File: src/rtl/spi_pkg.sv
// Shared definitions for the SPI transaction scheduler: FSM encoding and default parameters.
package spi_pkg;

    localparam int unsigned DEF_DATA_W  = 16;
    localparam int unsigned DEF_GAP_CYC = 4;
    localparam int unsigned DEF_TMO_CYC = 1023;

    typedef enum logic [1:0] {
        IDLE = 2'd0,
        WAIT = 2'd1,
        GAP  = 2'd2
    } state_t;

endpackage

File: src/rtl/spi_rr_arb.sv
// Two-way round-robin arbiter; remembers the last served requester and favours the other on contention.
module spi_rr_arb (
    input  logic       clk,
    input  logic       rst,
    input  logic [1:0] req,
    input  logic       update,
    input  logic       last,
    output logic       winner
);

    logic ptr;

    // ptr holds the index served last; resetting it to 1 makes requester 0 win first
    always_ff @(posedge clk) begin
        if (rst) begin
            ptr <= 1'b1;
        end else if (update) begin
            ptr <= last;
        end
    end

    always_comb begin
        winner = (&req) ? ~ptr : req[1];
    end

endmodule

File: src/rtl/spi_sched.sv
// Schedules SPI transactions for two requesters: round-robin grant, wait for completion or timeout, enforce idle gap.
module spi_sched
    import spi_pkg::*;
#(
    parameter int unsigned DATA_W  = DEF_DATA_W,
    parameter int unsigned GAP_CYC = DEF_GAP_CYC,
    parameter int unsigned TMO_CYC = DEF_TMO_CYC
) (
    input  logic              clk,
    input  logic              rst,
    input  logic              req0,
    input  logic              req1,
    input  logic [DATA_W-1:0] tx0,
    input  logic [DATA_W-1:0] tx1,
    output logic              gnt0,
    output logic              gnt1,
    output logic              done0,
    output logic              done1,
    output logic [DATA_W-1:0] rx0,
    output logic [DATA_W-1:0] rx1,
    output logic              spi_start,
    output logic [DATA_W-1:0] spi_tx,
    output logic              spi_sel,
    input  logic              spi_done,
    input  logic [DATA_W-1:0] spi_rx,
    output logic              err
);

    localparam int unsigned TW = (TMO_CYC >= 1024) ? $clog2(TMO_CYC + 1) : 10;
    localparam int unsigned GW = (GAP_CYC > 1) ? $clog2(GAP_CYC) : 1;

    state_t            state, state_n;
    logic [TW-1:0]     tmo_cnt, tmo_n;
    logic [GW-1:0]     gap_cnt, gap_n;
    logic [1:0]        gnt, gnt_n;
    logic [1:0]        done, done_n;
    logic              start_n, err_n, sel_n;
    logic [DATA_W-1:0] tx_n, rx0_n, rx1_n;
    logic              update, winner;

    spi_rr_arb u_arb (
        .clk    (clk),
        .rst    (rst),
        .req    ({req1, req0}),
        .update (update),
        .last   (winner),
        .winner (winner)
    );

    always_ff @(posedge clk) begin
        if (rst) begin
            state     <= IDLE;
            tmo_cnt   <= '0;
            gap_cnt   <= '0;
            gnt       <= '0;
            done      <= '0;
            spi_start <= 1'b0;
            err       <= 1'b0;
            spi_sel   <= 1'b0;
            spi_tx    <= '0;
            rx0       <= '0;
            rx1       <= '0;
        end else begin
            state     <= state_n;
            tmo_cnt   <= tmo_n;
            gap_cnt   <= gap_n;
            gnt       <= gnt_n;
            done      <= done_n;
            spi_start <= start_n;
            err       <= err_n;
            spi_sel   <= sel_n;
            spi_tx    <= tx_n;
            rx0       <= rx0_n;
            rx1       <= rx1_n;
        end
    end

    // Every pulse output is computed here and registered above, so none is combinational from inputs
    always_comb begin
        state_n = state;
        tmo_n   = tmo_cnt;
        gap_n   = gap_cnt;
        gnt_n   = '0;
        done_n  = '0;
        start_n = 1'b0;
        err_n   = 1'b0;
        sel_n   = spi_sel;
        tx_n    = spi_tx;
        rx0_n   = rx0;
        rx1_n   = rx1;
        update  = 1'b0;
        case (state)
            IDLE: begin
                if (req0 || req1) begin
                    update  = 1'b1;
                    sel_n   = winner;
                    tx_n    = winner ? tx1 : tx0;
                    gnt_n   = {winner, ~winner};
                    start_n = 1'b1;
                    tmo_n   = '0;
                    state_n = WAIT;
                end
            end
            WAIT: begin
                // completion takes priority over a timeout in the same cycle
                if (spi_done) begin
                    if (spi_sel) rx1_n = spi_rx;
                    else         rx0_n = spi_rx;
                    done_n  = {spi_sel, ~spi_sel};
                    gap_n   = '0;
                    state_n = GAP;
                end else if (tmo_cnt == TW'(TMO_CYC)) begin
                    err_n   = 1'b1;
                    done_n  = {spi_sel, ~spi_sel};
                    gap_n   = '0;
                    state_n = GAP;
                end else begin
                    tmo_n = tmo_cnt + TW'(1);
                end
            end
            GAP: begin
                if (gap_cnt == GW'(GAP_CYC - 1)) begin
                    state_n = IDLE;
                end else begin
                    gap_n = gap_cnt + GW'(1);
                end
            end
            default: state_n = IDLE;
        endcase
    end

    assign gnt0  = gnt[0];
    assign gnt1  = gnt[1];
    assign done0 = done[0];
    assign done1 = done[1];

endmodule

File: config.mk
export PLATFORM = ihp-sg13g2
export DESIGN_NAME = spi_sched
export DESIGN_NICKNAME = d
export VERILOG_FILES = /design/src/rtl/spi_pkg.sv /design/src/rtl/spi_rr_arb.sv /design/src/rtl/spi_sched.sv
export SDC_FILE = /design/constraint.sdc
export NUM_CORES = 1
export LEC_CHECK = 0
export BUFFER_PORTS_ARGS = -buffer_cell sg13g2_buf_4
export CAP_MARGIN = 5
export CELL_PAD_IN_SITES_DETAIL_PLACEMENT = 1
export CELL_PAD_IN_SITES_GLOBAL_PLACEMENT = 2
export CORE_ASPECT_RATIO = 0.7
export CORE_MARGIN = 25
export CORE_UTILIZATION = 34
export CTS_BUF_LIST = sg13g2_buf_8
export CTS_CLUSTER_SIZE = 7
export DETAILED_ROUTE_END_ITERATION = 10
export GPL_TIMING_DRIVEN = 0
export MAX_ROUTING_LAYER = Metal4
export PLACE_DENSITY = 0.85
export SYNTH_ARGS = -nofsm -noshare
export SYNTH_HDL_FRONTEND = slang
export SYNTH_SLANG_ARGS = --single-unit
File: constraint.sdc
create_clock -name clk -period 2.76 [get_ports clk]
set_input_delay 0.414 -clock clk [delete_from_list [all_inputs] [get_ports clk]]
set_output_delay 0.414 -clock clk [all_outputs]
set_load 0.02 [all_outputs]
File: ihp-sg13g2_excerpts/config.mk
# From ihp-sg13g2/config.mk (excerpt)
# The design's config.mk overrides what is set with ?=.
export DONT_USE_CELLS += \
sg13g2_lgcp_1 \
sg13g2_sighold \
sg13g2_slgcp_1 \
sg13g2_dfrbp_2
export CORE_MARGIN ?= 17.5
export PLACE_DENSITY ?= 0.65
export MIN_ROUTING_LAYER    ?= Metal2
export MAX_ROUTING_LAYER    ?= Metal5
File: ihp-sg13g2_excerpts/tech.lef
# From ihp-sg13g2/lef/sg13g2_tech.lef (excerpt)
LAYER Metal1
  TYPE ROUTING ;
  DIRECTION HORIZONTAL ;
  PITCH 0.42 ;
  WIDTH 0.16 ;
END Metal1
LAYER Metal2
  TYPE ROUTING ;
  DIRECTION VERTICAL ;
  PITCH 0.48 ;
  WIDTH 0.20 ;
END Metal2
LAYER Metal3
  TYPE ROUTING ;
  DIRECTION HORIZONTAL ;
  PITCH 0.42 ;
  WIDTH 0.20 ;
END Metal3
LAYER Metal4
  TYPE ROUTING ;
  DIRECTION VERTICAL ;
  PITCH 0.48 ;
  WIDTH 0.20 ;
END Metal4
LAYER Metal5
  TYPE ROUTING ;
  DIRECTION HORIZONTAL ;
  PITCH 0.42 ;
  WIDTH 0.20 ;
END Metal5
# From ihp-sg13g2/lef/sg13g2_stdcell.lef (excerpt)
SITE CoreSite
  CLASS CORE ;
  SIZE 0.48 BY 3.78 ;
END CoreSite
File: ihp-sg13g2_excerpts/setRC.tcl
# From ihp-sg13g2/setRC.tcl (excerpt)
# Resistance in kohm and capacitance in pF, per um of wire. Final timing uses extracted values instead.
set_layer_rc -layer Metal2 -resistance 2.53519E-03 -capacitance 1.69121E-04
set_layer_rc -layer Metal3 -resistance 1.54329E-03 -capacitance 1.82832E-04
set_layer_rc -layer Metal4 -resistance 6.31424E-04 -capacitance 1.66454E-04
set_layer_rc -layer Metal5 -resistance 6.84051E-04 -capacitance 8.57431E-05
set_wire_rc -signal -resistance 2.07259E-03 -capacitance 1.73072E-04
set_wire_rc -clock -resistance 2.48603E-03 -capacitance 1.44812E-04
File: ihp-sg13g2_excerpts/cells.lib
/* Excerpt of the cell library that the flow read, with its values unchanged. It holds, for a
   selection of cell families, the type with the most instances after synthesis of the first run. It
   also covers part of the worst setup path after synthesis of the first run. Delay tables are given
   for some arcs of that path. Of an arc's conditions, only those that set its delay on the path are
   kept. Further tables are examples, with their first few index points only. Everything else is
   left out. */
/* ihp-sg13g2/lib/sg13g2_stdcell_typ_1p20V_25C.lib */
library (sg13g2_stdcell_typ_1p20V_25C) {
  delay_model : table_lookup;
  capacitive_load_unit (1,pf);
  leakage_power_unit : "1pW";
  time_unit : "1ns";
  voltage_unit : "1V";
  nom_temperature : 25;
  nom_voltage : 1.2;
  operating_conditions (sg13g2_stdcell_typ_1p20V_25C) {
    process : 1;
    temperature : 25;
    voltage : 1.2;
  }
  power_lut_template (POWER_7x7ds1) {
    variable_1 : input_transition_time;
    variable_2 : total_output_net_capacitance;
  }
  lu_table_template (TIMING_DELAY_7x7ds1) {
    variable_1 : input_net_transition;
    variable_2 : total_output_net_capacitance;
  }
  power_lut_template (passive_POWER_7x1ds1) {
    variable_1 : input_transition_time;
  }
  cell (sg13g2_a21oi_1) {
    area : 9.072;
    cell_leakage_power : 114.477;
    pin (Y) {
      direction : "output";
      function : "!((A1*A2)+B1)";
    }
    pin (A1) {
      direction : "input";
      capacitance : 0.00301392;
      rise_capacitance : 0.00298592;
      fall_capacitance : 0.00304192;
    }
    pin (A2) {
      direction : "input";
      capacitance : 0.00304949;
      rise_capacitance : 0.00309582;
      fall_capacitance : 0.00300316;
    }
    pin (B1) {
      direction : "input";
      capacitance : 0.00287829;
      rise_capacitance : 0.0029488;
      fall_capacitance : 0.00280779;
    }
  }
  cell (sg13g2_a22oi_1) {
    area : 10.8486;
    pin (Y) {
      direction : "output";
      function : "!((A1*A2)+(B1*B2))";
      timing () {
        related_pin : "A2";
        timing_sense : negative_unate;
        timing_type : combinational;
        when : "(A1 * B1)";
        cell_fall (TIMING_DELAY_7x7ds1) {
          index_1 ("0.0186, 0.0966, 0.174, 0.3294, 0.6408, 1.263, 2.5074");
          index_2 ("0.001, 0.0234, 0.039, 0.0648, 0.108, 0.18, 0.3");
          values ( \
            "0.0483823, 0.143352, 0.207556, 0.313234, 0.489833, 0.783476, 1.27286", \
            "0.0785711, 0.180684, 0.24529, 0.35105, 0.527692, 0.821877, 1.31111", \
            "0.0991092, 0.213344, 0.280313, 0.387183, 0.563914, 0.857796, 1.34772", \
            "0.128457, 0.267354, 0.341973, 0.455268, 0.635353, 0.929886, 1.41931", \
            "0.169431, 0.35269, 0.443231, 0.572798, 0.768603, 1.07312, 1.56514", \
            "0.22376, 0.479604, 0.596449, 0.759849, 0.99071, 1.33081, 1.84813", \
            "0.296955, 0.653392, 0.818748, 1.03711, 1.3335, 1.7479, 2.33821" \
          );
        }
      }
    }
    pin (A1) {
      direction : "input";
      capacitance : 0.00310361;
      rise_capacitance : 0.00308057;
      fall_capacitance : 0.00312665;
    }
    pin (A2) {
      direction : "input";
      capacitance : 0.00309569;
      rise_capacitance : 0.00314706;
      fall_capacitance : 0.00304433;
    }
    pin (B1) {
      direction : "input";
      capacitance : 0.00303787;
      rise_capacitance : 0.00317505;
      fall_capacitance : 0.0029007;
    }
    pin (B2) {
      direction : "input";
      capacitance : 0.00301539;
      rise_capacitance : 0.00307879;
      fall_capacitance : 0.002952;
    }
  }
  cell (sg13g2_buf_1) {
    area : 7.2576;
    cell_leakage_power : 110.317;
    pin (X) {
      direction : "output";
      function : "A";
      timing () {
        related_pin : "A";
        timing_sense : positive_unate;
        timing_type : combinational;
        cell_fall (TIMING_DELAY_7x7ds1) {
          index_1 ("0.0186, 0.0966, 0.174, 0.3294, 0.6408, 1.263, 2.5074");
          index_2 ("0.001, 0.0234, 0.039, 0.0648, 0.108, 0.18, 0.3");
          values ( \
            "0.0526983, 0.107891, 0.142774, 0.200168, 0.296146, 0.455843, 0.722237", \
            "0.0854813, 0.142136, 0.177085, 0.234525, 0.330515, 0.491617, 0.756459", \
            "0.105421, 0.163464, 0.198522, 0.256115, 0.352066, 0.511884, 0.778005", \
            "0.132725, 0.194589, 0.229552, 0.287209, 0.383192, 0.54323, 0.809102", \
            "0.16867, 0.237272, 0.27227, 0.32979, 0.425438, 0.585066, 0.851331", \
            "0.212305, 0.292907, 0.329177, 0.387075, 0.482603, 0.641712, 0.908017", \
            "0.262584, 0.362418, 0.402889, 0.463657, 0.559591, 0.719389, 0.985341" \
          );
        }
      }
    }
    pin (A) {
      direction : "input";
      capacitance : 0.00226339;
      rise_capacitance : 0.00229273;
      fall_capacitance : 0.00223405;
    }
  }
  cell (sg13g2_dfrbpq_1) {
    area : 48.9888;
    cell_leakage_power : 510.516;
    pin (Q) {
      direction : "output";
      function : "IQ";
    }
    pin (CLK) {
      direction : "input";
      capacitance : 0.00276968;
      rise_capacitance : 0.00296935;
      fall_capacitance : 0.00253673;
      internal_power () {
        rise_power (passive_POWER_7x1ds1) {
          index_1 ("0.0186, 0.0966, 0.174");
          values ( \
            "0.0110468, 0.0106605, 0.0106869" \
          );
        }
      }
    }
    pin (D) {
      direction : "input";
      capacitance : 0.00141962;
      rise_capacitance : 0.00140953;
      fall_capacitance : 0.00142972;
    }
    pin (RESET_B) {
      direction : "input";
      capacitance : 0.00508666;
      rise_capacitance : 0.00509659;
      fall_capacitance : 0.00507838;
    }
    ff (IQ,IQN) {
      clear : "RESET_B'";
      clocked_on : "CLK";
      next_state : "D";
    }
  }
  cell (sg13g2_nand2_1) {
    area : 7.2576;
    cell_leakage_power : 81.2456;
    pin (Y) {
      direction : "output";
      function : "!(A*B)";
      internal_power () {
        related_pin : "B";
        rise_power (POWER_7x7ds1) {
          index_1 ("0.0186, 0.0966");
          index_2 ("0.001, 0.0234");
          values ( \
            "0.00191815, 0.00206323", \
            "0.00176814, 0.00192937" \
          );
        }
      }
    }
    pin (A) {
      direction : "input";
      capacitance : 0.00288593;
      rise_capacitance : 0.00292764;
      fall_capacitance : 0.00284422;
    }
    pin (B) {
      direction : "input";
      capacitance : 0.00297812;
      rise_capacitance : 0.00309603;
      fall_capacitance : 0.0028602;
    }
  }
}
# --- After elaboration in Yosys (flattened, before gate mapping) ---
# Cells that the tools add are included.
totals:
  reg_bits: 70
  latchBits: 0
  mem_bits_rw: 0
  rom_bits: 0
  input_bits: 53
  out_inout_bits: 55
  wordCells: 64
  mem_count: 0
op_classes:
  addsub: 2
  multipliers: 0
  div: 0
  order_cmp: 0
  n_eq_ne: 10
  shifts: 0
  n_mux: 20
  n_bitwise: 6
  reduce_logical: 14
ops:
  columns: ["operator", "n"]
  rows:
  - ["$mux 10", 3]
  - ["$pmux 10 s2", 1]
  - ["$mux 2", 9]
  - ["$mux 16", 1]
  - ["$reduce_and 3->1", 4]
  - ["$add 10x1->10 const B", 1]
  - ["$eq 10x10->1 const B", 1]
  - ["$ne 2x2->1 const B", 5]
  - ["$not 1->1", 6]
  - ["$pmux 2 s3", 1]
  - ["$reduce_or 3->1", 2]
  - ["$eq 2x2->1 const B", 2]
  - ["$mux 1", 4]
  - ["$pmux 2 s2", 1]
  - ["$reduce_and 2->1", 2]
  - ["$reduce_and 4->1", 1]
  - ["$reduce_bool 2->1", 2]
  - ["$ne 3x3->1 const B", 1]
  - ["$add 2x1->2 const B", 1]
  - ["$eq 2x1->1 const B", 1]
  - ["$logic_not 2->1", 1]
  - ["$reduce_or 2->1", 1]
  - ["$logic_or 1x1->1", 1]

# --- Depth between registers and ports, before layout ---
# Gate-level depths: netlist of the first run.
logic_depth:
  ltp_word: 4
  ltp_mapped: 7
  depth_no_buf: 5

# --- By module ---
# Synthesis of the first run repeated with hierarchy kept, for this count alone.
hier_totals:
  cells_unflattened: 369
  area_unflattened_um2: 5982.0
modules_own_cells:
  columns: ["mod", "instances", "cells_per_inst", "area_each_um2"]
  rows:
  - ["spi_sched", 1, 363, 5884.1]
  - ["spi_rr_arb", 1, 6, 98.0]

# --- Worst setup path after synthesis of the first run ---
# OpenSTA, ideal clock, no wires.
synth_path:
  kind: "input-to-reg"
  from: "input rst"
  to: "register spi_tx[10]"
  arrival_ps: 1124
  required_ps: 2642
  path_slack_ps: 1518
  cell_stages: 7
  path_cell_list: "buf_1 -> nor3_1 -> and2_1 -> buf_1 -> buf_1 -> a22oi_1 -> nand2_1"
synth_rtl:
  columns: ["element", "line_no", "source"]
  rows:
  - ["from (decl)", "spi_sched.sv:10", "input logic rst,"]
  - ["to (signal assigned)", "spi_sched.sv:72", "spi_tx <= tx_n;"]
  - ["to (decl)", "spi_sched.sv:22", "output logic [DATA_W-1:0] spi_tx,"]

# --- Final worst setup path of the first run ---
layout_path:
  from: "register state[0]"
  to: "register spi_tx[8]"
layout_between:
  elab_chain_len: 2
layout_rtl:
  columns: ["element", "line_no", "source"]
  rows:
  - ["from (decl)", "spi_sched.sv:32", "state_t state, state_n;"]
  - ["from (signal assigned)", "spi_sched.sv:64", "state <= state_n;"]
  - ["$logic_not 2->1", "spi_sched.sv:92", "case (state)"]
  - ["$reduce_and 2->1 (no source line)", null, null]
# Every way passes these cells.
# A chain may end at the register's enable or synchronous reset.

# --- Cells and area after synthesis of the first run, for the excerpt's cell types ---
synth_cell_usage:
  columns: ["cell_type", "n", "area_um2"]
  rows:
  - ["nand2_1", 95, 689.5]
  - ["dfrbpq_1", 70, 3429.2]
  - ["a21oi_1", 48, 435.5]
  - ["buf_1", 16, 116.1]
  - ["a22oi_1", 14, 151.9]
  - ["types not in the excerpt (22)", 88, 883.6]
  - ["all cells", 331, 5705.8]

# --- Worst setup path after synthesis of the first run, arc by arc ---
# OpenSTA, ideal clock, no wires.
synth_path_start:
  kind: "input-to-reg"
  port_arrival_ns: 0.4140
synth_path_arcs:
  columns: ["cell_type", "pins", "edge_in_out", "input_slew_ns", "load_pF", "cell_delay_ns"]
  rows:
  - ["buf_1", "A -> X", "fall -> fall", 0.0000, 0.0251, 0.1035]
  - ["nor3_1", "C -> Y", "fall -> rise", 0.0848, 0.0026, 0.0907]
  - ["and2_1", "B -> X", "rise -> rise", 0.0824, 0.0023, 0.1002]
  - ["buf_1", "A -> X", "rise -> rise", 0.0296, 0.0212, 0.1136]
  - ["buf_1", "A -> X", "rise -> rise", 0.0949, 0.0293, 0.1650]
  - ["a22oi_1", "A2 -> Y", "rise -> fall", 0.1277, 0.0029, 0.0957]
  - ["nand2_1", "B -> Y", "fall -> rise", 0.0595, 0.0014, 0.0413]
synth_path_end:
  arrival_ns: 1.1239
  required_ns: 2.6418
  path_slack_ns: 1.5179

==> flow_summary.yaml, run 1 <==
run_status:
  status: "complete, but fails checks"
  violations: "max-fanout violations"
timing:
  max_freq_ghz: 0.631
  holdWs_ns: 0.292
  clock_skew_ns: 0.00720
  finalSetupViolations: 0
  finalSetupTns_ns: 0
  period_share_pct: 57.4
  timing.slew.headroom_pct: 85.0
  hold_violations: 0
  drv_slew: 0
  fin_crit_ns: 1.59
  worstMarginPinSlew_ns: 0.377
  rsz0062_at_grt: "no"
  drv_fanout: 1
detailed_routing:
  metal4WireLength_um: 53
  first_pass_iters: 4
  wl_metal2_mm: 8.21
  drt-vias-per-instance: 5.18
  postRouteAntennaNets: 0
  wire_per_inst_um: 27.6
  drt_iter0_markers: 70
  wirelength_mm: 15.1
  dr_wl_metal3_mm: 6.84
  drc_errors: 0
  vias: 2836
final_layout:
  nNetsFinal: 592
  drive_gt1_share_pct: 23.9
  areaGrowthSynthToFinish_pct: 45.5
  multiInputGateArea_um2: 2070
  ff_latch_area_um2: 3430
  antennaDiodeCount: 0
  nFillCells: 1114
setup_path:
  crit_fanout: 8
  critPathRequiredTime_ns: 2.87
  slowest_delay_ns: 0.32
  reg2reg_from: "state[0]"
  crit_cells: 7
  crit_top_cell: "nor2_1"
  end_kind: "register"
  reg2reg_depth: 7
  crit_family: "simple AND/OR/NAND/NOR gates"
  rr_endpoint: "spi_tx[8]"
  cp-startpoint: "state[0]"
  crit_end: "spi_tx[8]"
  cpMaxStageDelayCell: "nor2b_1"
  path_class: "register to register"
  crit_chain: "nor2_1 > nor2b_1 > nor2_1 > buf_2 > buf_1 > a22oi_1 > nand2_1"
  arrival_ns: 1.70
  r2r_setup_slack_ns: 1.17
  path_buf_inv: 2
  critPathLaunchType: "register"
global_routing:
  antenna_found_initial: 0
  grt_pass1_wl_mm: 22.9
  grt_max_degree: 17
  track_usage_pct: 9.07
  grt_overflow: 0
  grt_pass1_vias: 3140
floorplan:
  num_rows: 28
  ios: 108
  dieArea_um2: 32400
  die_y_um: 158
  die-width_um: 205
  core_area_um2: 16300
  start_util_pct: 35.0
  taps: 0
power_and_ir_drop:
  power_uw: 2460
  leakagePower_uw: 0.504
  p_per_area_nw_per_um2: 296
  ir_drop_mv: 5.03
place:
  gp_congestion: 0.661
  port_buffers: 106
  dp_hpwl_mm: 12.5
cts:
  root_buffer: "buf_8"
  clock_sinks: 70
  cts.path.max_buffers: 2
  post-cts-setup-buffers: 0
  ctsResizeCount: 0
  cts_tree: "done"
  cts.htree.levels: 4
  insertion_delay_ns: 0.23
  cts_buffers: 17
  clk_pin_slew_ns: 0.03
  cts_hold_buffers: 0
logic_synthesis:
  avgSynthCellArea_um2: 17.2
  synth_cells: 331
  yosysMostFrequentCell: "nand2_1"
  synth_cell_types: 27
  synth_top_cell_by_area: "dfrbpq_1"
  ys_top_cells_by_count: "nand2_1, dfrbpq_1, a21oi_1"
  synthTopCellsByArea: "dfrbpq_1, nand2_1, a21oi_1, a22oi_1, buf_1"
  ys_dominant_reg_cell: "dfrbpq_1"
  ys_seq_area_share_pct: 60.1
  synth_area_um2: 5710
  synth.ff_latch_count: 70
  synth_top_cell_area_share_pct: 60.1
  ys_warn_count: 1
hold_path:
  hold_path.class: "register to register"
job:
  drv_cap: 0
-- flip-flops by register name, summed over array words and instances, names as in the netlist --
| signal | flops |
|---|---|
| gap_cnt | 2 |
| err | 1 |
| tmo_cnt | 10 |
| state | 2 |
| rx0 | 16 |
| spi_tx | 16 |
| rx1 | 16 |
| u_arb.ptr | 1 |
| done | 2 |
| spi_sel | 1 |
| spi_start | 1 |
| gnt | 2 |
-- worst reg2reg max path, stage by stage (launching register included) --
cell      delay (ns)
dfrbpq_1        0.23
nor2_1          0.16
nor2b_1         0.32
nor2_1          0.24
buf_2           0.16
buf_1           0.17
a22oi_1         0.13
nand2_1         0.07
-- report_power, final --
group          total (µW)  switching (µW)  internal, µW
Clock                 758             299           458
Combinational         245             131           113
Sequential           1460            20.9          1440
Total                2460             451          2010
-- worst min path at each step --
stage / from / to / slack, ns / cells past startpoint
floorplan: gap_cnt[1] / gap_cnt[1] / 0.27 / 2
global placement: gap_cnt[1] / gap_cnt[1] / 0.28 / 2
detailed placement: gap_cnt[1] / gap_cnt[1] / 0.29 / 2
CTS: gap_cnt[1] / gap_cnt[1] / 0.30 / 2
global route: tx0[2] / spi_tx[2] / 0.31 / 3
finish: gap_cnt[1] / gap_cnt[1] / 0.29 / 2
-- kinds of logic (layout without fill, tap and decap cells) --
logic type	count (synthesis)	in the layout	synth area share, %
buf+inv	27	174	3.47
compound gates	76	76	13.0
simple gates	153	153	22.0
flops	70	70	60.1
other cells	1	70	0.127
mux	4	4	1.30
-- placed cells by master (no fill, tap or decap), types with 4 or more instances in the layout --
cell type | Yosys | routed
a21o_1 | 5 | 5
a21oi_1 | 48 | 48
buf_1 | 16 | 30
and2_1 | 4 | 4
inv_1 | 9 | 19
buf_4 | 0 | 106
nand3_1 | 8 | 8
nand3b_1 | 5 | 5
buf_8 | 1 | 18
a22oi_1 | 14 | 14
nand2_1 | 95 | 95
nor3_1 | 8 | 8
nor2_1 | 16 | 16
tiehi | 1 | 70
o21ai_1 | 7 | 7
dfrbpq_1 | 70 | 70
-- final cells by class --
class	instances	share of cell area, %
Sequential cell	70	41.3
Buffer	18	1.79
Inverter	9	0.590
Multi-Input combinational cell	233	25.0
Clock inverter	10	0.656
Timing Repair Buffer	120	19.8
Tie cell	70	6.12
Clock buffer	17	4.83
-- metal layers --
layer	part of all wire, %	global-route usage (%)
Metal3	45	10.7
Metal2	54	15.9
Metal5	0	-
Metal4	0.35	0
-- stage by stage --
step / setup WS, ns / instances / util (%) / cell area (µm²)
finish: 1.17 / 547 / 50.9 / 8300
global route: 0.996 / 547 / 50.9 / 8300
CTS: 1.16 / 547 / 50.9 / 8300
detailed placement: 1.08 / 520 / 48.1 / 7850
global placement: 1.23 / 506 / 47.5 / 7750
floorplan: 1.52 / 400 / - / 6210
Power figures use the tool's default switching activity.
==> run 2, diff against run 1 <==
==> constraint.sdc (replaced) <==
create_clock -name clk -period 1.6 [get_ports clk]
set_input_delay 0.24 -clock clk [delete_from_list [all_inputs] [get_ports clk]]
set_output_delay 0.24 -clock clk [all_outputs]
set_load 0.02 [all_outputs]
==> run 2 against run 1 <==
Effect of this change: the flow still finishes with violations (max-fanout violations); cell area rose by 0.59%; final cell count rose by 1.1%; worst hold slack got worse by 0.12 ns; critical path type unchanged; largest cell class unchanged; largest power group unchanged.
==> flow_summary.yaml, run 2 (synthesized netlist as in run 1, its figures left out) <==
setup_path:
  arrival_ns: 1.57
  critPathLaunchType: "register"
  cpMaxStageDelayCell: "nor2_1"
  crit_family: "simple AND/OR/NAND/NOR gates"
  end_kind: "register"
  path_class: "register to register"
  crit_chain: "nor2_1 > nor2b_2 > nor2_1 > buf_2 > buf_1 > a22oi_1 > nand2_1"
  crit_top_cell: "nor2_1"
  critPathRequiredTime_ns: 1.71
  path_buf_inv: 2
  crit_fanout: 8
  slowest_delay_ns: 0.30
run_status:
  violations: "max-fanout violations"
  status: "complete, but fails checks"
detailed_routing:
  wire_per_inst_um: 27.4
  drc_errors: 0
  vias: 2845
  postRouteAntennaNets: 0
  wirelength_mm: 15.2
  first_pass_iters: 4
  drt_iter0_markers: 81
  drt-vias-per-instance: 5.14
timing:
  drv_slew: 0
  period_share_pct: 91.1
  max_freq_ghz: 0.686
  holdWs_ns: 0.168
  timing.slew.headroom_pct: 84.5
  worstMarginPinSlew_ns: 0.389
  hold_violations: 0
  drv_fanout: 1
  clock_skew_ns: 0.00626
  finalSetupViolations: 0
  layout_setup_ws_ns: 0.142
  fin_crit_ns: 1.46
final_layout:
  top_regs: "rx0: 16 flops, rx1: 16 flops, spi_tx: 16 flops"
  antennaDiodeCount: 0
  final_cell_mix: "buf_4, nand2_1, dfrbpq_1, tiehi, a21oi_1"
  multiInputGateArea_um2: 2080
  ff_latch_area_um2: 3430
  drive_gt1_share_pct: 24.1
  nNetsFinal: 598
  layoutNonFillerInstCount: 553
  final_common_cell: "buf_4"
  areaGrowthSynthToFinish_pct: 46.4
  nFillCells: 1115
cts:
  cts_buffers: 17
  clk_pin_slew_ns: 0.03
  cts.path.max_buffers: 2
  clock_sinks: 70
  root_buffer: "buf_8"
  insertion_delay_ns: 0.23
  cts_hold_buffers: 0
  cts_tree: "done"
  cts.htree.levels: 4
floorplan:
  die-width_um: 205
  start_util_pct: 35.0
  core_area_um2: 16300
  num_rows: 28
  ios: 108
  taps: 0
  dieArea_um2: 32400
  die_y_um: 158
global_routing:
  antenna_found_initial: 0
  grtUsagemetal3_pct: 10.7
  grt_max_degree: 17
  track_usage_pct: 9.07
  use_metal4_pct: 0
  grt_pass1_vias: 3140
  grt_pass1_wl_mm: 22.9
  grt_overflow: 0
  grtUsagemetal2_pct: 15.9
  top_usage_layer: "Metal2"
place:
  dp_slack_ns: 0.0252
  dp_hpwl_mm: 12.5
  dp.cells: 520
  gp_congestion: 0.661
  port_buffers: 106
job:
  drv_cap: 0
power_and_ir_drop:
  p_per_area_nw_per_um2: 508
  ir_drop_mv: 8.29
  leakagePower_uw: 0.500
hold_path:
  hold_path.class: "input pin to register"
==> run 2: cell count changes in the layout (fill, tap and decap cells not counted) <==
cell	previous run	this run
nor2b_1	3	2
buf_2	1	2
buf_1	30	35
nor2b_2	1	2
==> run 2: path summary, 6_finish.rpt <==
kind,start,end,slack [ns],depth (start not counted)
max,state[0],spi_tx[8],0.14,7
min,tx0[10],spi_tx[10],0.17,3
max reg2reg,state[0],spi_tx[8],0.14,7
min reg2reg,gap_cnt[1],gap_cnt[1],0.29,2
==> run 2: power by group <==
part	internal (µW)	switching [µW]	total, µW
logic	201	230	430
clock network	791	510	1300
registers	2480	36.1	2520
==> run 2: metal layers <==
metal | vias up | part of all wire (%) | wire, µm
Metal5 | - | 0 | 0
Metal3 | 14 | 45 | 6850
Metal1 | 1544 | - | -
Metal4 | 0 | 0.49 | 75
Metal2 | 1287 | 54 | 8240
==> run 2: area by class of cell <==
class,count,share of cell area (%)
clock inverters,10,0.652
multi-input cells,233,24.9
clock buffers,17,4.80
inverters,9,0.587
repair buffers,126,20.2
tie cells,70,6.08
plain buffers,18,1.78
flip-flops and latches,70,41.1
==> run 2: tightest hold or removal path: cells and delay by family <==
kind | cells | cell delay (ns)
AND/OR/NAND/NOR | 2 | 0.07
buffers and inverters | 1 | 0.06
==> run 2: timing repair <==
item	CTS	global route
setup buffers	0	6
setup endpoints to repair	0	25
gates resized for setup	0	1
==> run 2: per-stage QoR <==
stage,power (µW),cell area [µm²],util [%],setup TNS (ns)
after floorplan,2720,6210,-,0
after global placement,2940,7750,47.5,0
after detailed placement,2960,7850,48.1,0
after CTS,4280,8300,50.9,0
after global routing,4420,8350,51.2,-0.00217
final,4250,8350,51.2,0
